[src/rtl/uart_pkg.sv]
// Shared UART definitions: receiver FSM states and default bit timing
// (the defaults are also used by the transmitter).
package uart_pkg;

  typedef enum logic [1:0] {
    IDLE,
    START,
    DATA,
    STOP
  } uart_rx_state_t;

  localparam int UART_PERIOD_DEFAULT      = 868;
  localparam int UART_PERIOD_BITS_DEFAULT = 10;
  localparam int UART_DATA_BITS           = 8;

endpackage

[src/rtl/uart_rx_sync.sv]
// Two-flop synchroniser for the asynchronous RxD pin plus falling-edge detect.
// All flops reset to 1 so a line held low through reset never fakes a start edge.
module uart_rx_sync (
  input  logic clk,
  input  logic reset,
  input  logic rxd,
  output logic rx_s,
  output logic start_edge
);

  logic meta;
  logic rx_prev;

  always_ff @(posedge clk) begin
    if (reset) begin
      meta    <= 1'b1;
      rx_s    <= 1'b1;
      rx_prev <= 1'b1;
    end else begin
      meta    <= rxd;
      rx_s    <= meta;
      rx_prev <= rx_s;
    end
  end

  assign start_edge = rx_prev & ~rx_s;

endmodule

[src/rtl/uart_receiver.sv]
// 8N1 UART receiver, LSB first: samples each bit at its midpoint and presents
// each byte with a one-cycle data_valid pulse (or framing_error pulse).
module uart_receiver
  import uart_pkg::*;
#(
  parameter int UART_PERIOD      = UART_PERIOD_DEFAULT,
  parameter int UART_PERIOD_BITS = UART_PERIOD_BITS_DEFAULT
) (
  input  logic                      clk,
  input  logic                      reset,
  input  logic                      rxd,
  output logic [UART_DATA_BITS-1:0] data_received,
  output logic                      data_valid,
  output logic                      framing_error,
  output logic                      busy
);

  localparam int CNT_W = $clog2(UART_DATA_BITS);
  localparam logic [UART_PERIOD_BITS-1:0] HALF_TICKS = UART_PERIOD_BITS'(UART_PERIOD / 2 - 1);
  localparam logic [UART_PERIOD_BITS-1:0] FULL_TICKS = UART_PERIOD_BITS'(UART_PERIOD - 1);
  localparam logic [CNT_W-1:0]            LAST_BIT   = CNT_W'(UART_DATA_BITS - 1);

  logic rx_s;
  logic start_edge;

  uart_rx_sync u_sync (
    .clk        (clk),
    .reset      (reset),
    .rxd        (rxd),
    .rx_s       (rx_s),
    .start_edge (start_edge)
  );

  uart_rx_state_t              state, state_next;
  logic [UART_PERIOD_BITS-1:0] timer, timer_next;
  logic [CNT_W-1:0]            bit_count, bit_count_next;
  logic [UART_DATA_BITS-1:0]   shift, shift_next;
  logic                        load_byte;
  logic                        stop_bad;

  always_ff @(posedge clk) begin
    if (reset) begin
      state         <= IDLE;
      timer         <= '0;
      bit_count     <= '0;
      shift         <= '0;
      data_received <= '0;
      data_valid    <= 1'b0;
      framing_error <= 1'b0;
      busy          <= 1'b0;
    end else begin
      state         <= state_next;
      timer         <= timer_next;
      bit_count     <= bit_count_next;
      shift         <= shift_next;
      data_valid    <= load_byte;
      framing_error <= stop_bad;
      busy          <= (state_next != IDLE);
      if (load_byte) data_received <= shift;
    end
  end

  // Every sample point is reached when the down-counting timer hits zero.
  always_comb begin
    state_next     = state;
    timer_next     = timer;
    bit_count_next = bit_count;
    shift_next     = shift;
    load_byte      = 1'b0;
    stop_bad       = 1'b0;
    case (state)
      IDLE: begin
        if (start_edge) begin
          state_next = START;
          timer_next = HALF_TICKS;
        end
      end
      START: begin
        if (timer == '0) begin
          if (!rx_s) begin
            state_next     = DATA;
            timer_next     = FULL_TICKS;
            bit_count_next = '0;
          end else begin
            state_next = IDLE;
          end
        end else begin
          timer_next = timer - 1'b1;
        end
      end
      DATA: begin
        if (timer == '0) begin
          shift_next     = {rx_s, shift[UART_DATA_BITS-1:1]};
          bit_count_next = bit_count + 1'b1;
          timer_next     = FULL_TICKS;
          if (bit_count == LAST_BIT) state_next = STOP;
        end else begin
          timer_next = timer - 1'b1;
        end
      end
      STOP: begin
        // Returning to IDLE at the stop midpoint leaves half a bit to catch
        // the next start edge.
        if (timer == '0) begin
          state_next = IDLE;
          if (rx_s) load_byte = 1'b1;
          else      stop_bad  = 1'b1;
        end else begin
          timer_next = timer - 1'b1;
        end
      end
      default: state_next = IDLE;
    endcase
  end

endmodule

[config.mk]
export PLATFORM = ihp-sg13g2
export DESIGN_NAME = uart_receiver
export DESIGN_NICKNAME = d
export VERILOG_FILES = /design/src/rtl/uart_pkg.sv /design/src/rtl/uart_rx_sync.sv /design/src/rtl/uart_receiver.sv
export SDC_FILE = /design/constraint.sdc
export NUM_CORES = 1
export LEC_CHECK = 0
export ABC_AREA = 1
export BUFFER_PORTS_ARGS = -buffer_cell sg13g2_buf_2
export CAP_MARGIN = 20
export CORE_MARGIN = 24
export CORE_UTILIZATION = 40
export DETAILED_ROUTE_END_ITERATION = 7
export GPL_ROUTABILITY_DRIVEN = 0
export HOLD_SLACK_MARGIN = 0.12
export PLACE_DENSITY_LB_ADDON = 0.15
export SLEW_MARGIN = 15
export SYNTH_ARGS = -nofsm -noshare
export SYNTH_HDL_FRONTEND = slang
export SYNTH_SLANG_ARGS = --single-unit
[constraint.sdc]
create_clock -name clk -period 1.4 [get_ports clk]
set_clock_uncertainty 0.15 [all_clocks]
set_input_delay 0.07 -clock clk [delete_from_list [all_inputs] [get_ports clk]]
set_output_delay 0.07 -clock clk [all_outputs]
set_load 0.02 [all_outputs]
# == Yosys cells after proc, flatten, opt, wreduce, memory -nomap -nowiden ==
# Index checks and enable logic that the tools add are counted.
# classes
n_bitwise,4
n_reduce_logical,8
eq_ne,10
add_sub_neg,2
n_mux,21
# op_table
cell,count
$mux W10,5
$pmux W10 S4,1
$mux W2,6
$logic_not A10 Y1,1
$ne A2 B2 Y1 const B,5
$sub A10 B1 Y10 const B,1
$mux W3,3
$pmux W2 S4,1
$pmux W3 S2,1
$eq A2 B2 Y1 const B,2
$mux W1,4
$reduce_and A4 Y1,1
$reduce_bool A2 Y1,2
$add A3 B1 Y3 const B,1
$eq A3 B3 Y1 const B,1
$ne A3 B3 Y1 const B,1
$not A1 Y1,3
$reduce_and A3 Y1,1
$reduce_or A3 Y1,1
$eq A2 B1 Y1 const B,1
$logic_not A2 Y1,1
$reduce_and A2 Y1,1
$and A1 B1 Y1,1
# word_totals
output_inout_bits,11
in_bits,3
ff_bits,37

# == Longest topological paths before layout ==
# Gate-level depths: netlist of the first run.
# depth
word_depth,5
depth_mapped,11
depth_no_buf,11

# == Cells and area by module ==
# Synthesis of the first run repeated with hierarchy kept, for this count alone.
# unflattened
hier_cells,222
area_unflattened_um2,3334.9
# by_module_without_submodules
mod,cells_each,area_each_um2,seq_area_each_um2,instances
uart_receiver,209,3099.0,1665.6,1
uart_rx_sync,13,235.9,147.0,1

# == Worst setup path before layout of the first run ==
# OpenSTA, ideal clock, no wires.
# synth_timing
kind,reg2reg
from,reg timer[0]
to,reg bit_count[1]
setup_time_ns,0.126
path_buffers,0
path_stages_with_launch,10
t_arrival_ns,1.231
path_slack_ns,-0.107
synth_period_minus_slack_ns,1.507
cell_sequence,dfrbpq_1 nor2_2 nand4_1 nor3_2 nand3_1 nor2_2 nand3_1 nand2_2 nand2b_1 a21oi_1
# synth_via
elab_chain_cells,3
elab_cells_between_ends,4
cone_classes,eq/ne: 2; reduce/logical: 2
# synth_rtl
element,line_no,rtl
"start, declared",uart_receiver.sv:35,"logic [UART_PERIOD_BITS-1:0] timer, timer_next;"
"start signal, assigned",uart_receiver.sv:53,timer <= timer_next;
$logic_not A10 Y1 *,"uart_receiver.sv:79, uart_receiver.sv:92",
$ne A2 B2 Y1 (no source line),-,
$reduce_and A4 Y1 (no source line) *,-,
"end signal, assigned",uart_receiver.sv:54,bit_count <= bit_count_next;
"end, declared",uart_receiver.sv:36,"logic [CNT_W-1:0] bit_count, bit_count_next;"
# Mark *: on every way between the ends. The rest lies on a longest branch, timed or not.
# A chain may end at the register's enable or synchronous reset.

# == Final worst setup path of the first run ==
# layout_timing
from,reg timer[1]
to,reg timer[5]
# layout_via
elab_chain_cells,3
elab_cells_between_ends,9
cone_classes,add/sub: 1; eq/ne: 2; mux: 4; reduce/logical: 2
# layout_rtl
element,line_no,rtl
$sub A10 B1 Y10 / $logic_not A10 Y1 (equally long branches),-,
$mux W10 (tied with other cells),uart_receiver.sv:104,if (timer == '0) begin
$pmux W10 S4 / $reduce_and A3 Y1 (equally long branches),-,
# Parallel ways exist; a longest one is shown, timed or not. The select of a mux whose other input is x is not followed.

==> results.json, run 1 <==
{
  "clk_pin_slew_ns": 0.04,
  "holdPathEnd": "u_sync.rx_s",
  "avgSynthCellArea_um2": 15.1,
  "clock_path_buffers": 2,
  "finalSetupViolCount": 27,
  "coreArea_um2": 7850,
  "layout_min_cycle_time_ns": 1.53,
  "ys_seq_area_share_pct": 55.3,
  "crit_chain": "nor2_2 -> nand4_1 -> buf_2 -> nor2_2 -> nand3_1 -> nor2_2 -> nand3_1 -> nand2_1 -> nor2_2 -> buf_1 -> nor2_1 -> nor3_1",
  "layout_common_cells": "tiehi, dfrbpq_1, inv_1, buf_1, nand2_1",
  "clk_latency_ns": 0.22,
  "path_common_cell": "nor2_2",
  "cp_max_fo": 8,
  "drtIter0Drc": 77,
  "numClockSinks": 37,
  "max_stage_delay_ns": 0.19,
  "maxCapViolCount": 0,
  "synthCells": 217,
  "vias": 1548,
  "yosysWarnings": 1,
  "violations": "setup timing",
  "crit_type": "flip-flop to flip-flop",
  "post_drt_wl_per_cell_um": 17.1,
  "ant_nets": 0,
  "min_path_type": "flip-flop to flip-flop",
  "fin_crit_sh_pct": 109,
  "power_frac_seq_pct": 65.0,
  "port_buffers": 13,
  "dr.pass1.iters": 4,
  "initial_core_util_pct": 41.8,
  "via_per_inst": 4.84,
  "antenna_found_initial": 0,
  "power_switching_uw": 415,
  "swShare_pct": 18.3,
  "grt_pass1_vias": 1656,
  "max_freq_mhz": 655,
  "nWellTaps": 0,
  "final_common_cell": "tiehi",
  "dieArea_um2": 19200,
  "ys_types": 22,
  "dp_hpwl_um": 3900,
  "critPathTopFamily": "simple AND/OR/NAND/NOR gates",
  "nets": 318,
  "worstPathArrival_ns": 1.47,
  "drv_fanout": 0,
  "intPower_uw": 1860,
  "finalSetupTns_ns": -1.69,
  "ff2ff_path_depth": 12,
  "layout-drive-gt1-share_pct": 21.9,
  "clkPwrFrac_pct": 23.1,
  "overflow": 0,
  "endpoint_kind": "flip-flop",
  "power_density_nw_per_um2": 521,
  "relSlewSlack_pct": 91.8,
  "worstHoldPathCells": 1,
  "r2r_setup_slack_ns": -0.13,
  "die-width_um": 139,
  "grtUsageTotal_pct": 4.30,
  "rsz0062_at_grt": "yes",
  "ir_drop_mv": 3.30,
  "antenna_cells": 0,
  "worstPathRequired_ns": 1.34,
  "drc_errors": 0,
  "grt_pass1_wl_um": 9400,
  "holdWs_ns": 0.123,
  "root_buffer": "buf_4",
  "syn_area_um2": 3280,
  "critPathBufInv": 2,
  "grt_max_degree": 9,
  "p_comb_share_pct": 11.9,
  "timing.rr.start": "timer[1]",
  "status": "finished with violations",
  "cp-start-kind": "flip-flop",
  "tightest_slew_ns": 0.205,
  "min_from": "u_sync.meta",
  "drt-total-wl_um": 5490,
  "io_pins": 14,
  "dieHeight_um": 139,
  "cts_tree": "built",
  "fp-row-count": 23,
  "synth-seq-cells": 37,
  "timing.final.ws_setup_ns": -0.126,
  "rr_endpoint": "timer[5]",
  "cts_made_buffers": 9,
  "p_leak_uw": 0.237,
  "area_growth_pct": 33.1,
  "hold_violations": 0,
  "fin_util_pct": 55.6,
  "final_max_slew_viol_count": 0,
  "slowest_stage": "dfrbpq_2",
  "cts_max_level": 3
}
==> synthesized netlist by cell type <==
master	instances	area share, %
nand3_1	12	3.3
nor3_2	1	0.50
a21o_1	1	0.39
nor2_2	2	0.66
nand2b_1	6	1.7
inv_2	1	0.22
o21ai_1	21	5.8
buf_1	3	0.66
and2_1	1	0.28
a21oi_1	28	7.8
xnor2_1	2	0.89
buf_4	1	0.44
nand4_1	2	0.66
nor3_1	3	0.83
nor2_1	14	3.1
tiehi	1	0.22
nor2b_1	9	2.5
nand2_2	4	1.3
inv_1	30	5.0
dfrbpq_1	37	55
nand2_1	37	8.2
buf_2	1	0.28
==> power by group through the flow <==
stage | clock network (uW) | registers (uW) | logic [uW]
detailed placement | 0 | 1490 | 215
CTS | 550 | 1470 | 244
global route | 597 | 1480 | 304
global placement | 0 | 1490 | 215
floorplan | 0 | 1490 | 143
finish | 524 | 1480 | 270
==> registers in the layout, indices dropped and copies added (netlist names), 2 cells and up <==
signal,cells
bit_count,3
data_received,8
state,2
shift,8
timer,10
==> how the worst max path moves through the flow <==
stage,from,to,slack [ns],cells past startpoint
after floorplan,timer[0],bit_count[1],-0.10,9
after global placement,timer[2],timer[1],-0.04,12
after global routing,timer[1],timer[1],-0.28,12
after detailed placement,timer[1],timer[1],-0.11,12
after CTS,timer[1],bit_count[1],-0.12,10
final,timer[1],timer[5],-0.13,12
==> metal layers <==
metal	wire length, um	global-route usage [%]	vias to the layer above
Metal4	121	0	0
Metal3	2470	6.90	29
Metal2	2900	10.7	626
Metal1	-	-	893
Metal5	0	0	-
==> metrics by stage <==
| stage | setup WS, ns | instance area [um2] | std cells | total power (uW) |
|---|---|---|---|---|
| 2_1_floorplan | -0.103 | 3600 | 253 | 1630 |
| 3_3_place_gp | -0.0396 | 3930 | 290 | 1710 |
| 3_5_place_dp | -0.106 | 3930 | 290 | 1710 |
| 4_1_cts | -0.119 | 4280 | 314 | 2270 |
| 5_1_grt | -0.282 | 4360 | 320 | 2380 |
| 6_report | -0.126 | 4360 | 320 | 2270 |
==> worst reg2reg max path: cells and delay by family, from the launching register on <==
family,cells,stage delay (ns)
flip-flops,1,0.19
AND/OR/NAND/NOR,10,0.84
buffers and inverters,2,0.22
==> cell type report <==
class | count | area, um2
multi-input cells | 143 | 1350
flip-flops and latches | 37 | 1820
clock inverters | 3 | 16.3
fillers | 457 | 3480
tie cells | 37 | 269
inverters | 31 | 174
repair buffers | 56 | 577
clock buffers | 13 | 160
==> kinds of logic (layout without fill, tap and decap cells) <==
logic type / Yosys count / count (layout) / share of synthesized area (%)
buffers and inverters: 36 / 103 / 6.59
AO/OA/AOI/OAI: 50 / 50 / 14.0
AND/OR/NAND/NOR: 91 / 91 / 23.0
flip-flops: 37 / 37 / 55.3
other: 1 / 37 / 0.221
XOR/XNOR: 2 / 2 / 0.886
==> timing repair <==
action                                  CTS  global route
endpoints found under the hold margin    13             0
setup buffers                             5             7
hold buffers                              3             0
pin swaps                                 2             6
gates resized for setup                  14            10
endpoints found under the setup margin   32            34
Note: power is estimated with default switching activity, not from simulation.
==> run 2, diff against run 1 <==
--- a/config.mk
+++ b/config.mk
@@ -6,14 +6,15 @@
 export NUM_CORES = 1
 export LEC_CHECK = 0
 export ABC_AREA = 1
-export BUFFER_PORTS_ARGS = -buffer_cell sg13g2_buf_2
 export CAP_MARGIN = 20
 export CORE_MARGIN = 24
 export CORE_UTILIZATION = 40
 export DETAILED_ROUTE_END_ITERATION = 7
+export DONT_BUFFER_PORTS = 1
 export GPL_ROUTABILITY_DRIVEN = 0
 export HOLD_SLACK_MARGIN = 0.12
 export PLACE_DENSITY_LB_ADDON = 0.15
+export RECOVER_POWER = 25
 export SLEW_MARGIN = 15
 export SYNTH_ARGS = -nofsm -noshare
 export SYNTH_HDL_FRONTEND = slang
==> run 2 against run 1 <==
  * The flow still finishes with violations (setup timing)
  * Wire length grew 5.7%
  * Sequential share of layout area shrank 0.75 points
  * Core utilization grew 1.0 points
  * Design area grew 1.8%
  * Clock-buffer cell count is the same
  * Worst setup slack lost 0.12 ns
  * Maximum frequency shrank 7.2%
  * Non-clock buffer count grew 4
  * First-iteration DRC count grew 36%
  * Register-to-register slack lost 0.12 ns
  * Die area is the same
  * Combinational power grew 13%
  * Largest cell class unchanged
==> results.json, run 2 (synthesized netlist as in run 1, its figures left out) <==
{
  "cp-start-kind": "flip-flop",
  "cp_max_fo": 8,
  "final_max_slew_viol_count": 0,
  "grt_pass1_wl_um": 9350,
  "holdPathEnd": "shift[6]",
  "worstHoldPathCells": 2,
  "timing.rr.start": "timer[1]",
  "endpoint_kind": "flip-flop",
  "relSlewSlack_pct": 91.6,
  "vias": 1630,
  "wl_metal2_um": 3090,
  "coreArea_um2": 7850,
  "path_common_cell": "nor2_2",
  "status": "finished with violations",
  "fin_util_pct": 56.6,
  "port_buffers": 0,
  "cts_tree": "built",
  "drtIter0Drc": 105,
  "finalSetupViolCount": 34,
  "rsz0062_at_grt": "yes",
  "critPathBufInv": 2,
  "drv_fanout": 0,
  "ir_drop_mv": 5.35,
  "dieArea_um2": 19200,
  "ant_nets": 0,
  "maxCapViolCount": 0,
  "io_pins": 14,
  "grt_pass1_vias": 1681,
  "initial_core_util_pct": 41.8,
  "critPathTopFamily": "simple AND/OR/NAND/NOR gates",
  "die-width_um": 139,
  "cts_max_level": 3,
  "drc_errors": 0,
  "nWellTaps": 0,
  "hold_violations": 0,
  "timing.final.ws_setup_ns": -0.244,
  "numClockSinks": 37,
  "clock_path_buffers": 2,
  "r2r_setup_slack_ns": -0.24,
  "wl_metal4_um": 144,
  "crit_type": "flip-flop to flip-flop",
  "area_growth_pct": 35.5,
  "fp-row-count": 23,
  "dp_hpwl_um": 3850,
  "worstPathArrival_ns": 1.60,
  "rr_endpoint": "timer[5]",
  "layout_common_cells": "buf_1, tiehi, dfrbpq_1, inv_1, nand2_1",
  "clk_pin_slew_ns": 0.05,
  "slowest_stage": "dfrbpq_2",
  "layout-drive-gt1-share_pct": 20.7,
  "final_common_cell": "buf_1",
  "max_freq_mhz": 608,
  "worstPathRequired_ns": 1.36,
  "post_drt_wl_per_cell_um": 17.9,
  "largest_register_ffs": 10,
  "nets": 322,
  "top_register": "timer",
  "wl_metal3_um": 2560,
  "max_stage_delay_ns": 0.19,
  "drt-total-wl_um": 5800,
  "tightest_slew_ns": 0.211,
  "antenna_cells": 0,
  "min_from": "shift[7]",
  "min_path_type": "flip-flop to flip-flop",
  "grt_max_degree": 10,
  "power_density_nw_per_um2": 521,
  "p_leak_uw": 0.232,
  "via_per_inst": 5.03,
  "violations": "setup timing",
  "holdWs_ns": 0.156,
  "dr.pass1.iters": 4,
  "clk_latency_ns": 0.23,
  "top_layer": "Metal4",
  "root_buffer": "buf_4",
  "ff2ff_path_depth": 12,
  "antenna_found_initial": 0,
  "reg_top3": "timer: 10 flops, data_received: 8 flops, shift: 8 flops",
  "grtUsageTotal_pct": 4.31,
  "layout_min_cycle_time_ns": 1.64,
  "overflow": 0,
  "fin_crit_sh_pct": 117,
  "cts_made_buffers": 9,
  "fillers": 445,
  "crit_chain": "nor2_2 -> nand4_1 -> buf_2 -> nor2_2 -> nand3_1 -> nor2_2 -> nand3_1 -> nand2_1 -> nor2_2 -> buf_1 -> nor2_2 -> nor3_2",
  "dieHeight_um": 139
}
## run 2: stage by stage
stage / worst slack, ns / total power [uW] / std cells / instance area, um2 / TNS, ns
3_5_place_dp: -0.125 / 1710 / 283 / 3860 / -1.78
6_report: -0.244 / 2320 / 324 / 4440 / -5.24
5_1_grt: -0.365 / 2430 / 324 / 4440 / -9.15
3_3_place_gp: -0.136 / 1710 / 283 / 3860 / -1.44
4_1_cts: -0.107 / 2290 / 314 / 4260 / -2.50
2_1_floorplan: -0.103 / 1630 / 253 / 3600 / -1.50
## run 2: tightest hold or removal path, delay by kind of cell (launching register included)
| kind | cells | cell delay [ns] |
|---|---|---|
| buf+inv | 1 | 0.05 |
| compound gates | 1 | 0.06 |
| flops | 1 | 0.18 |
## run 2: worst max path at each step
stage	startpoint	endpoint	slack, ns	depth (start not counted)
global route	timer[1]	timer[9]	-0.36	12
detailed placement	timer[0]	timer[6]	-0.12	12
floorplan	timer[0]	bit_count[1]	-0.10	9
global placement	timer[0]	timer[6]	-0.14	12
CTS	timer[0]	timer[7]	-0.11	12
finish	timer[1]	timer[5]	-0.24	12
## run 2: area by class of cell
class                           count  area (um2)  area share [%]
Timing Repair Buffer               60         613            13.8
Clock buffer                       13         160            3.59
Multi-Input combinational cell    143        1390            31.2
Clock inverter                      3        16.3           0.368
Tie cell                           37         269            6.05
Sequential cell                    37        1820            40.9
Inverter                           31         181            4.08
## run 2: routing by layer
metal | vias up | GRT usage, %
Metal1 | 904 | -
Metal2 | 697 | 10.7
Metal3 | 29 | 6.94
Metal4 | 0 | 0
Metal5 | - | 0
## run 2: power breakdown
group / internal (uW) / switching [uW]
logic: 139 / 167
clock network: 274 / 259
registers: 1460 / 14.8
## run 2: repair_timing
| action | 4_1_cts | 5_1_grt |
|---|---|---|
| pin swaps | 2 | 14 |
| setup buffers | 10 | 11 |
| gates resized for setup | 13 | 25 |
| hold buffers | 5 | 0 |
| setup endpoints to repair | 30 | 34 |
| gates cloned | 0 | 0 |
| endpoints found under the hold margin | 37 | 0 |
==> run 3, diff against run 2 <==
--- a/config.mk
+++ b/config.mk
@@ -8,13 +8,14 @@
 export ABC_AREA = 1
 export CAP_MARGIN = 20
 export CORE_MARGIN = 24
-export CORE_UTILIZATION = 40
+export CORE_UTILIZATION = 55
 export DETAILED_ROUTE_END_ITERATION = 7
 export DONT_BUFFER_PORTS = 1
 export GPL_ROUTABILITY_DRIVEN = 0
 export HOLD_SLACK_MARGIN = 0.12
 export PLACE_DENSITY_LB_ADDON = 0.15
 export RECOVER_POWER = 25
+export SETUP_SLACK_MARGIN = 0.1
 export SLEW_MARGIN = 15
 export SYNTH_ARGS = -nofsm -noshare
 export SYNTH_HDL_FRONTEND = slang
==> constraint.sdc (replaced) <==
create_clock -name clk -period 1.4 [get_ports clk]
set_clock_uncertainty 0.15 [all_clocks]
set_input_delay 0.14 -clock clk [delete_from_list [all_inputs] [get_ports clk]]
set_output_delay 0.14 -clock clk [all_outputs]
set_load 0.02 [all_outputs]
==> run 3 against run 2 <==
  * The run ends with hold timing, setup timing unresolved
  * Design area decreased by 0.29%
  * Sequential power hardly changed
  * Wire length up 0.43%
  * Combinational power is 3% lower
==> results.json, run 3 (synthesized netlist as in run 1, its figures left out) <==
{
  "status": "finished with violations",
  "violations": "hold timing, setup timing",
  "wl_metal2_um": 3180,
  "worstPathArrival_ns": 1.62,
  "worstPathRequired_ns": 1.35,
  "cts_hold_buf": 5,
  "cts_made_buffers": 9,
  "critPathBufInv": 2,
  "holdWs_ns": -0.192,
  "dr.pass1.iters": 4,
  "fillers": 237,
  "grt_pass1_wl_um": 9430,
  "grtUsageTotal_pct": 5.39,
  "die-width_um": 125,
  "io_pins": 14,
  "endpoint_kind": "flip-flop",
  "layout-drive-gt1-share_pct": 18.2,
  "drt-total-wl_um": 5820,
  "clock_path_buffers": 2,
  "layout_min_cycle_time_ns": 1.67,
  "grt.metal4_usage_pct": 0,
  "final_max_slew_viol_count": 0,
  "top_register": "timer",
  "drtIter0Drc": 82,
  "initial_core_util_pct": 59.4,
  "coreArea_um2": 5520,
  "cts_max_level": 3,
  "maxCapViolCount": 0,
  "dieHeight_um": 125,
  "slowest_stage": "dfrbpq_2",
  "dp_hpwl_um": 3780,
  "final_cells": 325,
  "overflow": 0,
  "timing.final.ws_setup_ns": -0.269,
  "p_leak_uw": 0.0934,
  "area_growth_pct": 35.2,
  "ir_drop_mv": 12.7,
  "wl_metal4_um": 165,
  "via_per_inst": 5.06,
  "power_density_nw_per_um2": 519,
  "antenna_found_initial": 0,
  "grtUsagemetal2_pct": 13.5,
  "drc_errors": 0,
  "fin_crit_sh_pct": 119,
  "min_path_type": "input pin to flip-flop",
  "port_buffers": 0,
  "crit_chain": "nor2_2 -> nand4_1 -> buf_1 -> nor3_2 -> nand3_1 -> nor2_2 -> nand2_2 -> buf_4 -> nand2_2 -> nand2b_1 -> a21oi_1",
  "grt_max_degree": 11,
  "relSlewSlack_pct": 92.6,
  "cp-start-kind": "flip-flop",
  "clk_latency_ns": 0.23,
  "rsz0062_at_grt": "yes",
  "placed_cells": 279,
  "final_common_cell": "buf_1",
  "hold_violations": 9,
  "nWellTaps": 0,
  "wl_metal3_um": 2460,
  "ant_nets": 0,
  "finalSetupViolCount": 34,
  "layout_common_cells": "buf_1, tiehi, dfrbpq_1, inv_1, nand2_1",
  "dieArea_um2": 15700,
  "vias": 1646,
  "cts_tree": "built",
  "max_freq_mhz": 599,
  "fp-row-count": 19,
  "reg_top3": "timer: 10 flops, data_received: 8 flops, shift: 8 flops",
  "drv_fanout": 0,
  "r2r_setup_slack_ns": -0.27,
  "crit_type": "flip-flop to flip-flop",
  "fin_util_pct": 80.3,
  "grtUsagemetal3_pct": 8.63,
  "antenna_cells": 0,
  "critPathTopFamily": "simple AND/OR/NAND/NOR gates",
  "root_buffer": "buf_4",
  "largest_register_ffs": 10,
  "clk_pin_slew_ns": 0.05,
  "max_stage_delay_ns": 0.19,
  "cp_max_fo": 6,
  "grt-busiest-layer": "Metal2",
  "post_drt_wl_per_cell_um": 17.9,
  "numClockSinks": 37,
  "grt_pass1_vias": 1659,
  "tightest_slew_ns": 0.185,
  "nets": 323
}
## run 3: timing repair
action,4_1_cts,5_1_grt
resized for setup,21,8
pin swaps,6,6
endpoints found under the setup margin,34,34
endpoints found under the hold margin,14,9
setup buffers,14,11
## run 3: power by group
part | total [uW] | switching (uW) | internal [uW]
sequential | 1480 | 13.4 | 1460
combinational | 295 | 162 | 133
clock | 529 | 255 | 274
total | 2300 | 431 | 1870
## run 3: cell type report
| cell class | instances | area [um2] | area share [%] |
|---|---|---|---|
| inverter | 31 | 174 | 3.93 |
| sequential | 37 | 1820 | 41.0 |
| clock buffer | 13 | 160 | 3.61 |
| timing repair buffer | 61 | 630 | 14.2 |
| tie | 37 | 269 | 6.06 |
| multi-input combinational | 143 | 1360 | 30.8 |
| clock inverter | 3 | 16.3 | 0.369 |
## run 3: per-stage QoR
step                hold WS [ns]  total power, uW  setup slack, ns  cell area [um2]  setup TNS (ns)
global placement          0.0483             1700           -0.156             3840           -1.19
finish                    -0.192             2300           -0.269             4430           -6.19
CTS                       -0.192             2280          -0.0944             4290           -1.80
floorplan                 0.0868             1630           -0.103             3600           -1.50
global route              -0.217             2400           -0.382             4430          -10.17
detailed placement        0.0508             1700           -0.161             3840           -1.53
## run 3: final timing paths
kind / start / endpoint / cells after the start
max: timer[1] / bit_count[1] / 11
min: reset / bit_count[2] / 1
max reg2reg: timer[1] / bit_count[1] / 11
min reg2reg: u_sync.meta / u_sync.rx_s / 1
## run 3: routing by layer
metal | vias to the layer above | part of all wire [%]
Metal1 | 902 | -
Metal2 | 694 | 55
Metal3 | 47 | 42
Metal4 | 3 | 2.8
Metal5 | - | 0.31
